--- src/rtl/z_buffer_mem_responder.sv ---
// Depth-buffer memory responder: single-beat reads/writes over valid/ready
// handshakes with programmable response latency, plus a self-clear engine that
// fills every word with maximum depth (all ones).
module z_buffer_mem_responder #(
  parameter int                   Z_SIZE        = 8,
  parameter int                   X_RES         = 4,
  parameter int                   Y_RES         = 4,
  parameter int                   DEPTH         = X_RES * Y_RES,
  parameter int                   ADDR_SIZE     = 32,
  parameter logic [ADDR_SIZE-1:0] BASE_ADDR     = '0,
  parameter int                   READ_LATENCY  = 1,
  parameter int                   WRITE_LATENCY = 0
) (
  input  logic                 clk_i,
  input  logic                 rst_i,
  input  logic                 buf_r_w_i,
  input  logic [ADDR_SIZE-1:0] buf_addr_i,
  input  logic [Z_SIZE-1:0]    buf_data_w_i,
  output logic [Z_SIZE-1:0]    buf_data_r_o,
  input  logic                 data_r_ready_i,
  output logic                 data_r_valid_o,
  input  logic                 data_w_valid_i,
  output logic                 data_w_ready_o,
  input  logic                 clear_i,
  output logic                 busy_o,
  output logic                 err_o
);

  localparam int         IDX_W  = (DEPTH > 1) ? $clog2(DEPTH) : 1;
  localparam logic [3:0] RD_LAT = 4'(READ_LATENCY);
  localparam logic [3:0] WR_LAT = 4'(WRITE_LATENCY);

  typedef enum logic [2:0] {IDLE, CLEAR, RD_WAIT, RD_RESP, WR_WAIT, WR_ACK} state_t;

  state_t              state;
  logic [3:0]          lat_cnt;
  logic [IDX_W-1:0]    clr_idx;
  logic [IDX_W-1:0]    cur_idx;
  logic                cur_ok;
  logic [Z_SIZE-1:0]   cur_wdata;

  logic [Z_SIZE-1:0]   mem [DEPTH];

  // Request decode: offset from the base, range-checked at full address width
  logic [ADDR_SIZE-1:0] req_off;
  logic                 req_ok;
  logic [IDX_W-1:0]     req_idx;

  assign req_off = buf_addr_i - BASE_ADDR;
  assign req_ok  = (buf_addr_i >= BASE_ADDR) && (req_off < ADDR_SIZE'(DEPTH));
  assign req_idx = req_off[IDX_W-1:0];

  // Response word: live request while idle (zero-latency read), captured request otherwise
  logic [IDX_W-1:0]  rd_idx;
  logic              rd_ok;
  logic [Z_SIZE-1:0] rd_word;

  assign rd_idx  = (state == IDLE) ? req_idx : cur_idx;
  assign rd_ok   = (state == IDLE) ? req_ok  : cur_ok;
  assign rd_word = rd_ok ? mem[rd_idx] : '1;

  // Storage write port: clear engine or accepted in-range write handshake
  logic              mem_we;
  logic [IDX_W-1:0]  mem_waddr;
  logic [Z_SIZE-1:0] mem_wdata;

  always_comb begin
    // NOTE: every output of a combinational block gets a default first, so no path leaves it unassigned and a latch is never inferred.
    mem_we    = 1'b0;
    mem_waddr = clr_idx;
    mem_wdata = '1;
    if (!rst_i) begin
      if (state == CLEAR) begin
        mem_we = 1'b1;
      end else if (state == WR_ACK && data_w_valid_i && cur_ok) begin
        mem_we    = 1'b1;
        mem_waddr = cur_idx;
        mem_wdata = cur_wdata;
      end
    end
  end

  // Depth storage array
  // NOTE: storage has no reset; contents survive rst_i and a clear is an explicit operation, which keeps this a plain RAM.
  always_ff @(posedge clk_i) begin
    if (mem_we) mem[mem_waddr] <= mem_wdata;
  end

  // Control FSM with registered handshake, busy and error outputs
  always_ff @(posedge clk_i) begin
    // NOTE: sequential state uses non-blocking assignments so every register samples pre-edge values, independent of statement order.
    if (rst_i) begin
      state          <= IDLE;
      lat_cnt        <= '0;
      clr_idx        <= '0;
      data_r_valid_o <= 1'b0;
      data_w_ready_o <= 1'b0;
      busy_o         <= 1'b0;
      err_o          <= 1'b0;
      buf_data_r_o   <= '0;
    end else begin
      err_o <= 1'b0;
      case (state)
        IDLE: begin
          if (clear_i) begin
            state   <= CLEAR;
            clr_idx <= '0;
            busy_o  <= 1'b1;
          end else if ((buf_r_w_i && data_r_ready_i) || (!buf_r_w_i && data_w_valid_i)) begin
            cur_idx   <= req_idx;
            cur_ok    <= req_ok;
            cur_wdata <= buf_data_w_i;
            err_o     <= !req_ok;
            busy_o    <= 1'b1;
            if (buf_r_w_i) begin
              lat_cnt <= RD_LAT;
              if (RD_LAT == 4'd0) begin
                state          <= RD_RESP;
                data_r_valid_o <= 1'b1;
                buf_data_r_o   <= rd_word;
              end else begin
                state <= RD_WAIT;
              end
            end else begin
              lat_cnt <= WR_LAT;
              if (WR_LAT == 4'd0) begin
                state          <= WR_ACK;
                data_w_ready_o <= 1'b1;
              end else begin
                state <= WR_WAIT;
              end
            end
          end
        end
        CLEAR: begin
          clr_idx <= clr_idx + IDX_W'(1);
          if (clr_idx == IDX_W'(DEPTH - 1)) begin
            state  <= IDLE;
            busy_o <= 1'b0;
          end
        end
        RD_WAIT: begin
          lat_cnt <= lat_cnt - 4'd1;
          if (lat_cnt == 4'd1) begin
            state          <= RD_RESP;
            data_r_valid_o <= 1'b1;
            buf_data_r_o   <= rd_word;
          end
        end
        RD_RESP: begin
          if (data_r_ready_i) begin
            state          <= IDLE;
            data_r_valid_o <= 1'b0;
            busy_o         <= 1'b0;
          end
        end
        WR_WAIT: begin
          lat_cnt <= lat_cnt - 4'd1;
          if (lat_cnt == 4'd1) begin
            state          <= WR_ACK;
            data_w_ready_o <= 1'b1;
          end
        end
        WR_ACK: begin
          if (data_w_valid_i) begin
            state          <= IDLE;
            data_w_ready_o <= 1'b0;
            busy_o         <= 1'b0;
          end
        end
        default: begin
          state          <= IDLE;
          data_r_valid_o <= 1'b0;
          data_w_ready_o <= 1'b0;
          busy_o         <= 1'b0;
        end
      endcase
    end
  end

endmodule

--- config.mk ---
export PLATFORM = asap7
export DESIGN_NAME = z_buffer_mem_responder
export DESIGN_NICKNAME = d
export VERILOG_FILES = /design/src/rtl/z_buffer_mem_responder.sv
export SDC_FILE = /design/constraint.sdc
export NUM_CORES = 1
export LEC_CHECK = 0
export ABC_AREA = 1
export ABC_CLOCK_PERIOD_IN_PS = 431
export BUFFER_PORTS_ARGS = -buffer_cell BUFx2_ASAP7_75t_R
export CAP_MARGIN = 10
export CORE_MARGIN = 0.75
export CORE_UTILIZATION = 56
export CORNER = WC
export CTS_CLUSTER_DIAMETER = 30
export DETAILED_ROUTE_END_ITERATION = 10
export PLACE_DENSITY = 0.83
export RECOVER_POWER = 100
export SLEW_MARGIN = 10
export SYNTH_ARGS = -nofsm -noshare
export SYNTH_HDL_FRONTEND = slang
export SYNTH_SLANG_ARGS = --single-unit
--- constraint.sdc ---
# times in ps, capacitances in fF
create_clock -name clk_i -period 431 [get_ports clk_i]
set_input_delay 86.2 -clock clk_i [delete_from_list [all_inputs] [get_ports clk_i]]
set_output_delay 86.2 -clock clk_i [all_outputs]
set_load 2 [all_outputs]
==> results.py, run 1 <==
metrics = {
    "critical_path": {
        "crit_path_frequent_cell": "AOI21x1",
        "crit_family": "simple AND/OR/NAND/NOR gates",
        "crit_type": "flop to flop",
        "cp.buffers_inverters": 1,
        "critical_path.cell_chain": "INVx1 > AND3x2 > AND2x6 > AOI21x1 > AOI21x1 > NAND2x2 > OR2x6 > OAI21x1",
        "cp_slowest_stage_delay_ps": 89,
        "arrival_ps": 580,
        "end_kind": "flop",
        "required_ps": 528,
        "slowest_stage": "DFFHQNx1",
        "cp_max_fo": 9,
        "cp-start-kind": "flop",
    },
    "clock_tree": {
        "htreeDepth": 4,
        "cts_tree": "built",
        "clk_pin_slew_ps": 25,
        "clkLatencyLatePin_ps": 125,
        "cts_buffer_depth": 2,
        "root_buffer": "BUFx4",
        "cts_buffers": 17,
        "clkSinkCount": 164,
    },
    "synth": {
        "netlist_instances": 1104,
        "synth.distinct_cells": 28,
        "synth-seq-cells": 164,
        "ys_warn_count": 1,
        "netlist_area_sq_um": 136,
        "syn_nets": 1150,
        "syn_area_per_cell_sq_um": 0.123,
        "ys_seq_area_frac": 0.353,
    },
    "die": {
        "die_width_um": 17.1,
        "die_area_sq_um": 291,
        "core_area_sq_um": 239,
        "die_y_um": 17.1,
        "start_util": 0.567,
        "io_pins": 58,
        "placementRows": 57,
    },
    "routing": {
        "vias": 10200,
        "ant_nets": 0,
        "drtIter0Drc": 212,
        "wl_per_cell_um": 2.30,
        "drc": 0,
        "wirelength_mm": 3.16,
        "viasPerCell": 7.43,
        "drt_first_pass_iters": 4,
    },
    "timing": {
        "setup_viol": 141,
        "fmax_ghz": 2.07,
        "finalWorstSetupSlack_ps": -51.9,
        "worst_pin_slew_ps": 175,
        "skew_ps": 8.14,
        "timing.setup.tns_ps": -6072,
        "final-hold-violation-count": 0,
        "slew_violations": 0,
        "min_period_ps": 483,
        "rsz0062_at_grt": "yes",
        "worst_slew_margin_rel": 0.453,
        "period_share": 1.12,
    },
    "power_and_ir_drop": {
        "leakage_nw": 2290,
        "ir_drop_v": 0.00572,
        "power_density_nw_per_um2": 11700,
    },
    "hold_path": {
        "hold_path_class": "input port to flop",
    },
    "global_route": {
        "grt_max_degree": 28,
        "grt_use_total": 0.126,
        "grt_pass1_vias": 9196,
        "grt_first_pass_wirelength_mm": 4.61,
        "overflow": 0,
    },
    "finish": {
        "area_growth_pct": 19.2,
        "fillers": 1004,
        "stdcell_count": 1375,
        "layout.nets": 1295,
        "drive_above_1_share": 0.268,
        "n_antenna_cell": 0,
        "final_util": 0.675,
    },
    "run_status": {
        "failed_checks": "setup timing",
        "status": "finished, violations left",
    },
    "placed_design": {
        "dp.cells": 1284,
        "port_buffers": 57,
        "place_congestion": 0.562,
        "hpwl_mm": 1.94,
        "place_ws_ps": -50.7,
    },
    "run": {
        "cap_violations": 0,
    },
}
## layout make-up
| cell class | count | area [sq um] | share of cell area |
|---|---|---|---|
| flip-flops and latches | 164 | 47.8 | 0.296 |
| multi-input cells | 677 | 75.1 | 0.465 |
| repair inverters | 1 | 0.0583 | 0.000361 |
| inverters | 177 | 7.96 | 0.0493 |
| clock inverters | 4 | 0.350 | 0.00216 |
| well taps | 114 | 3.32 | 0.0206 |
| repair buffers | 211 | 21.9 | 0.136 |
| clock buffers | 27 | 5.07 | 0.0314 |
## path summary, 6_finish.rpt
check / from / to / slack [ps] / depth (start not counted)
max: state[0] / mem[0][1] / -52 / 8
min: buf_data_w_i[2] / cur_wdata[2] / 18 / 3
max reg2reg: state[0] / mem[0][1] / -52 / 8
min reg2reg: mem[0][7] / mem[0][7] / 90 / 3
## routing by layer
| layer | vias to the layer above | track usage | wire (um) |
|---|---|---|---|
| M7 | - | 0 | 0 |
| M4 | 114 | 0.0209 | 359 |
| M1 | 3863 | - | - |
| M3 | 730 | 0.272 | 1660 |
| M6 | 0 | 0 | 0 |
| M2 | 5504 | 0.291 | 1050 |
| M5 | 0 | 0.0252 | 96 |
## state kept, by name, summed over array words and instances (netlist names)
register / count
clr_idx: 4
busy_o: 1
buf_data_r_o: 8
err_o: 1
lat_cnt: 4
cur_ok: 1
mem: 128
cur_wdata: 8
cur_idx: 4
state: 3
data_r_valid_o: 1
data_w_ready_o: 1
## metrics by stage
stage / hold slack (ps) / power (mW) / cell area [sq um]
finish: 18.3 / 1.89 / 162
global route: 12.0 / 1.94 / 162
CTS: 1.70 / 1.80 / 158
detailed placement: 90.1 / 1.39 / 144
global placement: 88.6 / 1.38 / 144
floorplan: 87.4 / 1.25 / 137
## worst register-to-register path, stage delays in order (launching register included)
cell and delay [ps]:
DFFHQNx1 89, INVx1 32, AND3x2 56, AND2x6 49, AOI21x1 31, AOI21x1 52
NAND2x2 56, OR2x6 68, OAI21x1 24
## what timing repair did
action                                 4_1_cts  5_1_grt
setup buffers                               22       11
hold buffers                                11        1
pin swaps                                   17       52
setup endpoints to repair                  157      158
gates cloned                                12        6
endpoints found under the hold margin       11        1
gates resized for setup                    112       47
## power by group
part	internal [mW]	leakage [nW]	switching (mW)	total, mW
Clock	0.192	109	0.133	0.325
Combinational	0.453	1750	0.612	1.07
Sequential	0.462	432	0.0373	0.500
Total	1.11	2290	0.782	1.89
## kinds of logic after synthesis
family / count (synthesis) / synth area share
compound gates: 466 / 0.390
buf+inv: 267 / 0.117
simple gates: 206 / 0.140
flops: 164 / 0.353
xor+xnor: 1 / 0.00118
## synth_stat cells, drive strengths merged
cell | n | area [sq um]
NAND3 | 1 | 0.160
AND2 | 8 | 0.787
DFFHQN | 164 | 47.8
OR2 | 18 | 1.57
OR5 | 1 | 0.117
INV | 177 | 7.92
AND4 | 2 | 0.204
OA211 | 4 | 0.467
OA21 | 21 | 2.14
AO21 | 43 | 3.76
NAND2 | 114 | 10.6
AOI221 | 1 | 0.204
BUF | 90 | 7.89
AOI21 | 114 | 13.3
AND3 | 18 | 1.57
XNOR2 | 1 | 0.160
OAI21 | 283 | 33.0
OR3 | 4 | 0.350
OR4 | 6 | 0.612
NOR2 | 34 | 3.03
## cells in the final DEF (no fill, tap or decap), drive strengths merged
| cell | Yosys | routed |
|---|---|---|
| OAI21 | 283 | 283 |
| BUF | 90 | 238 |
| INV | 177 | 182 |
| DFFHQN | 164 | 164 |
| NAND2 | 114 | 118 |
| AOI21 | 114 | 114 |
| AO21 | 43 | 43 |
| NOR2 | 34 | 34 |
| OA21 | 21 | 21 |
| AND3 | 18 | 18 |
| OR2 | 18 | 18 |
| AND2 | 8 | 8 |
| OR4 | 6 | 6 |
| OR3 | 4 | 4 |
| OA211 | 4 | 4 |
| AND4 | 2 | 2 |
| NAND3 | 1 | 1 |
| XNOR2 | 1 | 1 |
| AOI221 | 1 | 1 |
| OR5 | 1 | 1 |
(Power assumes the default switching activity.)
==> inputs of run 2 (changes only) <==
--- a/config.mk
+++ b/config.mk
@@ -7,16 +7,17 @@
 export LEC_CHECK = 0
 export ABC_AREA = 1
 export ABC_CLOCK_PERIOD_IN_PS = 431
-export BUFFER_PORTS_ARGS = -buffer_cell BUFx2_ASAP7_75t_R
+export BUFFER_PORTS_ARGS = -buffer_cell BUFx4_ASAP7_75t_R
 export CAP_MARGIN = 10
 export CORE_MARGIN = 0.75
-export CORE_UTILIZATION = 56
+export CORE_UTILIZATION = 45
 export CORNER = WC
 export CTS_CLUSTER_DIAMETER = 30
 export DETAILED_ROUTE_END_ITERATION = 10
-export PLACE_DENSITY = 0.83
+export PLACE_DENSITY = 0.7
 export RECOVER_POWER = 100
 export SLEW_MARGIN = 10
 export SYNTH_ARGS = -nofsm -noshare
 export SYNTH_HDL_FRONTEND = slang
 export SYNTH_SLANG_ARGS = --single-unit
+export TNS_END_PERCENT = 10
==> run 2 against run 1 <==
The run still ends with setup timing unresolved. Die area is 22% higher. Sequential share of layout area is 0.54 points higher. Register-to-register slack improved by 13 ps. Combinational power shrank 9.7%. Utilization is 15 points lower. Maximum frequency grew 2.8%. First-iteration DRC count decreased by 27%. Critical path type unchanged. Largest cell class unchanged.
==> results.py, run 2 (same netlist as run 1, synthesis figures left out) <==
metrics = {
    "critical_path": {
        "critical_path.cell_chain": "INVx1 > AND3x2 > AND2x6 > AOI21x1 > AOI21x1 > NAND2x2 > OR2x6 > OAI21x1",
        "crit_path_frequent_cell": "AOI21x1",
        "crit_type": "flop to flop",
        "required_ps": 529,
        "arrival_ps": 567,
        "cp_slowest_stage_delay_ps": 82,
        "end_kind": "flop",
        "slowest_stage": "DFFHQNx1",
        "cp_max_fo": 8,
        "cp-start-kind": "flop",
    },
    "run_status": {
        "status": "finished, violations left",
        "failed_checks": "setup timing",
    },
    "die": {
        "start_util": 0.453,
        "die_width_um": 18.9,
        "placementRows": 64,
        "die_area_sq_um": 356,
        "io_pins": 58,
        "core_area_sq_um": 300,
        "die_y_um": 18.9,
    },
    "routing": {
        "ant_nets": 0,
        "wirelength_mm": 2.82,
        "drc": 0,
        "viasPerCell": 6.97,
        "dr_wl_m4_um": 223,
        "wl_m3_mm": 1.41,
        "drt_first_pass_iters": 3,
        "drtIter0Drc": 155,
        "top_layer": "M7",
        "wl_per_cell_um": 2.07,
        "wl_m2_mm": 1.10,
        "vias": 9487,
    },
    "placed_design": {
        "place_congestion": 0.548,
        "port_buffers": 57,
        "hpwl_mm": 1.98,
    },
    "finish": {
        "final_common_cell": "OAI21x1",
        "layout.nets": 1270,
        "top_register": "mem",
        "final_cell_mix": "OAI21x1 (283), INVx1 (169), DFFHQNx1 (164)",
        "n_antenna_cell": 0,
        "largest_register_ffs": 128,
        "fillers": 1510,
        "drive_above_1_share": 0.239,
        "area_growth_pct": 17.0,
        "top_regs": "mem: 128 flops, buf_data_r_o: 8 flops, cur_wdata: 8 flops",
    },
    "global_route": {
        "grt_max_degree": 28,
        "grt_use_total": 0.0984,
        "grt_pass1_vias": 8759,
        "grt_first_pass_wirelength_mm": 4.46,
        "overflow": 0,
    },
    "clock_tree": {
        "clkSinkCount": 164,
        "htreeDepth": 4,
        "cts_buffers": 17,
        "cts_buffer_depth": 2,
        "root_buffer": "BUFx4",
        "clk_pin_slew_ps": 24,
        "clkLatencyLatePin_ps": 125,
        "cts_tree": "built",
    },
    "run": {
        "cap_violations": 0,
    },
    "timing": {
        "finalWorstSetupSlack_ps": -38.7,
        "worst_slew_margin_rel": 0.468,
        "worst_pin_slew_ps": 170,
        "period_share": 1.09,
        "timing.setup.tns_ps": -2949,
        "rsz0062_at_grt": "yes",
        "fmax_ghz": 2.13,
        "min_period_ps": 470,
        "final-hold-violation-count": 0,
        "setup_viol": 148,
        "slew_violations": 0,
        "skew_ps": 8.85,
    },
    "power_and_ir_drop": {
        "power_density_nw_per_um2": 11300,
        "ir_drop_v": 0.00358,
        "finalPower_mw": 1.79,
        "leakage_nw": 2230,
    },
    "hold_path": {
        "hold_path_class": "input port to flop",
    },
}
[run 2: cell types whose count changed in the layout (fill, tap and decap cells not counted), moves of 3 or more]
| cell | delta |
|---|---|
| BUFx5 | +4 |
| BUFx4 | +56 |
| BUFx2 | -60 |
| NAND2x1 | +14 |
| BUFx4f | -3 |
| OR2x2 | +5 |
| NAND2x2 | -13 |
| BUFx6f | -13 |
| OR2x6 | -5 |
| BUFx3 | -7 |
| BUFx12f | -3 |
[run 2: timing repair]
item	4_1_cts	5_1_grt
endpoints found under the setup margin	157	158
hold buffers	0	7
pin swaps	13	12
hold endpoints to repair	0	7
resized for setup	60	23
cloned	6	3
setup buffers	7	7
[run 2: path summary, 6_finish.rpt]
check / from / to / slack (ps) / cells after the start
min: buf_data_w_i[7] / cur_wdata[7] / 7 / 2
max reg2reg: state[0] / mem[5][0] / -39 / 8
max: state[0] / mem[5][0] / -39 / 8
min reg2reg: mem[8][1] / mem[8][1] / 89 / 3
[run 2: power by group]
group	switching (mW)	internal, mW
logic	0.565	0.399
registers	0.0340	0.462
clock network	0.133	0.199
total	0.732	1.06
[run 2: critical path, delay by kind of cell, from the launching register on]
family | cells | cell delay [ps]
compound gates | 3 | 115
flops | 1 | 82
simple gates | 4 | 218
buf+inv | 1 | 24
[run 2: stage by stage]
stage               hold slack [ps]  setup slack, ps  utilization  instance area [sq um]  std cells
finish                         7.06            -38.7        0.530                    159       1362
global route                  0.941            -55.5        0.530                    159       1362
CTS                            1.06            -33.3        0.522                    156       1345
detailed placement             89.7            -58.9        0.491                    147       1303
global placement               89.1            -57.6        0.491                    147       1303
floorplan                      87.4            -50.6            -                    136       1104
[run 2: layer usage]
metal  global-route usage  vias to the layer above
M6                      0                        2
M2                  0.230                     5142
M5                 0.0232                        2
M3                  0.203                      452
M1                      -                     3812
M4                 0.0203                       77
M7                      0                        -
[run 2: cell type report]
type / instances / area [sq um] / area share
Inverter: 177 / 7.93 / 0.0500
Timing Repair Buffer: 186 / 20.0 / 0.126
Tap cell: 128 / 3.73 / 0.0235
Multi-Input combinational cell: 678 / 73.7 / 0.464
Sequential cell: 164 / 47.8 / 0.301
Clock buffer: 25 / 5.16 / 0.0325
Clock inverter: 4 / 0.350 / 0.00220
==> inputs of run 3 (changes only) <==
--- a/config.mk
+++ b/config.mk
@@ -14,7 +14,7 @@
 export CORNER = WC
 export CTS_CLUSTER_DIAMETER = 30
 export DETAILED_ROUTE_END_ITERATION = 10
-export PLACE_DENSITY = 0.7
+export PLACE_DENSITY = 0.63
 export RECOVER_POWER = 100
 export SLEW_MARGIN = 10
 export SYNTH_ARGS = -nofsm -noshare
==> run 3 against run 2 <==
The flow still finishes with violations (setup timing). Maximum frequency decreased by 3.8%. Hold slack improved by 21 ps. Total power increased by 1.7%. Register-to-register slack got worse by 18 ps. Via count increased by 0.99%. Flip-flop and latch count unchanged. Combinational power increased by 2.2%. Worst setup slack got worse by 18 ps. Critical path depth increased by 3. Critical path type unchanged. Critical endpoint is now buf_data_r_o[3].
==> results.py, run 3 (same netlist as run 1, synthesis figures left out) <==
metrics = {
    "run_status": {
        "status": "finished, violations left",
        "failed_checks": "setup timing",
    },
    "critical_path": {
        "crit_type": "flop to flop",
        "arrival_ps": 593,
        "cp.buffers_inverters": 3,
        "end_kind": "flop",
        "required_ps": 536,
        "crit_path_frequent_cell": "AOI21x1",
        "cp_slowest_stage_delay_ps": 91,
        "critical_path.cell_chain": "BUFx3 > AND2x2 > NAND2x2 > OAI21x1 > INVx2 > BUFx4 > NAND2x1 > AOI21x1 > NAND2x1 > AOI21x1 > AOI21x1",
        "cp_max_fo": 8,
        "cp-start-kind": "flop",
        "slowest_stage": "DFFHQNx1",
        "crit_family": "buffers and inverters",
    },
    "routing": {
        "wl_m2_mm": 1.22,
        "wirelength_mm": 2.94,
        "top_layer": "M5",
        "drc": 0,
        "drt_first_pass_iters": 4,
        "ant_nets": 0,
        "viasPerCell": 6.98,
        "dr_wl_m4_um": 188,
        "wl_per_cell_um": 2.14,
        "drtIter0Drc": 138,
        "vias": 9581,
        "wl_m3_mm": 1.46,
    },
    "die": {
        "io_pins": 58,
        "core_area_sq_um": 300,
        "placementRows": 64,
        "start_util": 0.453,
        "die_y_um": 18.9,
        "die_area_sq_um": 356,
        "die_width_um": 18.9,
    },
    "timing": {
        "slew_violations": 0,
        "final-hold-violation-count": 0,
        "worst_pin_slew_ps": 139,
        "timing.setup.tns_ps": -4893,
        "fmax_ghz": 2.05,
        "finalWorstSetupSlack_ps": -57.0,
        "skew_ps": 8.69,
        "setup_viol": 147,
        "min_period_ps": 488,
        "rsz0062_at_grt": "yes",
        "worst_slew_margin_rel": 0.566,
        "period_share": 1.13,
    },
    "finish": {
        "final_common_cell": "OAI21x1",
        "top_regs": "mem: 128 flops, buf_data_r_o: 8 flops, cur_wdata: 8 flops",
        "fillers": 1617,
        "n_antenna_cell": 0,
        "top_register": "mem",
        "area_growth_pct": 18.3,
        "largest_register_ffs": 128,
        "final_cell_mix": "OAI21x1 (283), INVx1 (169), DFFHQNx1 (164)",
        "drive_above_1_share": 0.246,
        "layout.nets": 1278,
    },
    "power_and_ir_drop": {
        "leakage_nw": 2240,
        "ir_drop_v": 0.00412,
        "power_density_nw_per_um2": 11400,
    },
    "placed_design": {
        "hpwl_mm": 2.01,
        "port_buffers": 57,
        "place_congestion": 0.581,
        "place_ws_ps": -56.8,
    },
    "hold_path": {
        "hold_path_class": "input port to flop",
    },
    "global_route": {
        "grt_first_pass_wirelength_mm": 4.46,
        "grt_max_degree": 32,
        "grt_pass1_vias": 8758,
        "grt_use_total": 0.0990,
        "overflow": 0,
    },
    "run": {
        "cap_violations": 0,
    },
    "clock_tree": {
        "cts_tree": "built",
        "clk_pin_slew_ps": 26,
        "cts_buffer_depth": 2,
        "clkSinkCount": 164,
        "cts_buffers": 17,
        "clkLatencyLatePin_ps": 129,
        "root_buffer": "BUFx4",
        "htreeDepth": 4,
    },
}
run 3: cell types whose count changed in the layout (fill, tap and decap cells not counted), moves of 2 or more:
cell	previous run	this run
AND3x1	15	17
AND3x2	3	1
BUFx12f	8	4
BUFx2	55	59
BUFx6f	29	35
CKINVDCx5p33	0	2
CKINVDCx8	0	2
INVx5	2	4
INVx6	0	2
NAND2x1	104	102
OR2x2	8	6
OR2x6	10	12
run 3: repair_timing:
item	CTS	global route
setup endpoints to repair	140	154
setup buffers	3	13
cloned	3	10
hold endpoints to repair	8	3
pin swaps	6	12
hold buffers	8	3
resized for setup	34	51
run 3: routing by layer:
layer | up-vias | global-route usage
M1 | 3829 | -
M5 | 0 | 0.0231
M4 | 84 | 0.0179
M3 | 393 | 0.198
M2 | 5275 | 0.241
M6 | 0 | 0
M7 | - | 0
run 3: final timing paths:
| check | startpoint | end | slack, ps | cells after the start |
|---|---|---|---|---|
| max | state[0] | buf_data_r_o[3] | -57 | 11 |
| min | buf_data_w_i[3] | cur_wdata[3] | 28 | 3 |
| max reg2reg | state[0] | buf_data_r_o[3] | -57 | 11 |
| min reg2reg | mem[4][3] | mem[4][3] | 89 | 3 |
run 3: where the power goes:
group          total (mW)  internal, mW  switching, mW
sequential          0.495         0.462         0.0334
clock               0.343         0.188          0.154
combinational       0.987         0.410          0.575
total                1.82          1.06          0.763
run 3: cell type report:
cell class	instances	area, sq um	area share
Tap cell	128	3.73	0.0233
Inverter	177	7.93	0.0494
Clock inverter	11	2.00	0.0125
Multi-Input combinational cell	676	73.7	0.459
Sequential cell	164	47.8	0.298
Clock buffer	21	4.52	0.0282
Timing Repair Buffer	196	20.7	0.129
run 3: per-stage QoR:
stage           util  total power [mW]  instance area, sq um  cells  hold slack (ps)
5_1_grt        0.535              1.89                   160   1373             18.2
6_report       0.535              1.82                   160   1373             28.4
3_5_place_dp   0.491              1.42                   147   1301             89.4
2_1_floorplan      -              1.25                   136   1104             87.4
4_1_cts        0.521              1.76                   156   1347             1.44
3_3_place_gp   0.491              1.41                   147   1301             88.9
run 3: worst min-delay path, cell delays in order:
cell,delay (ps)
BUFx2,23
BUFx4,37
AO21x1,31
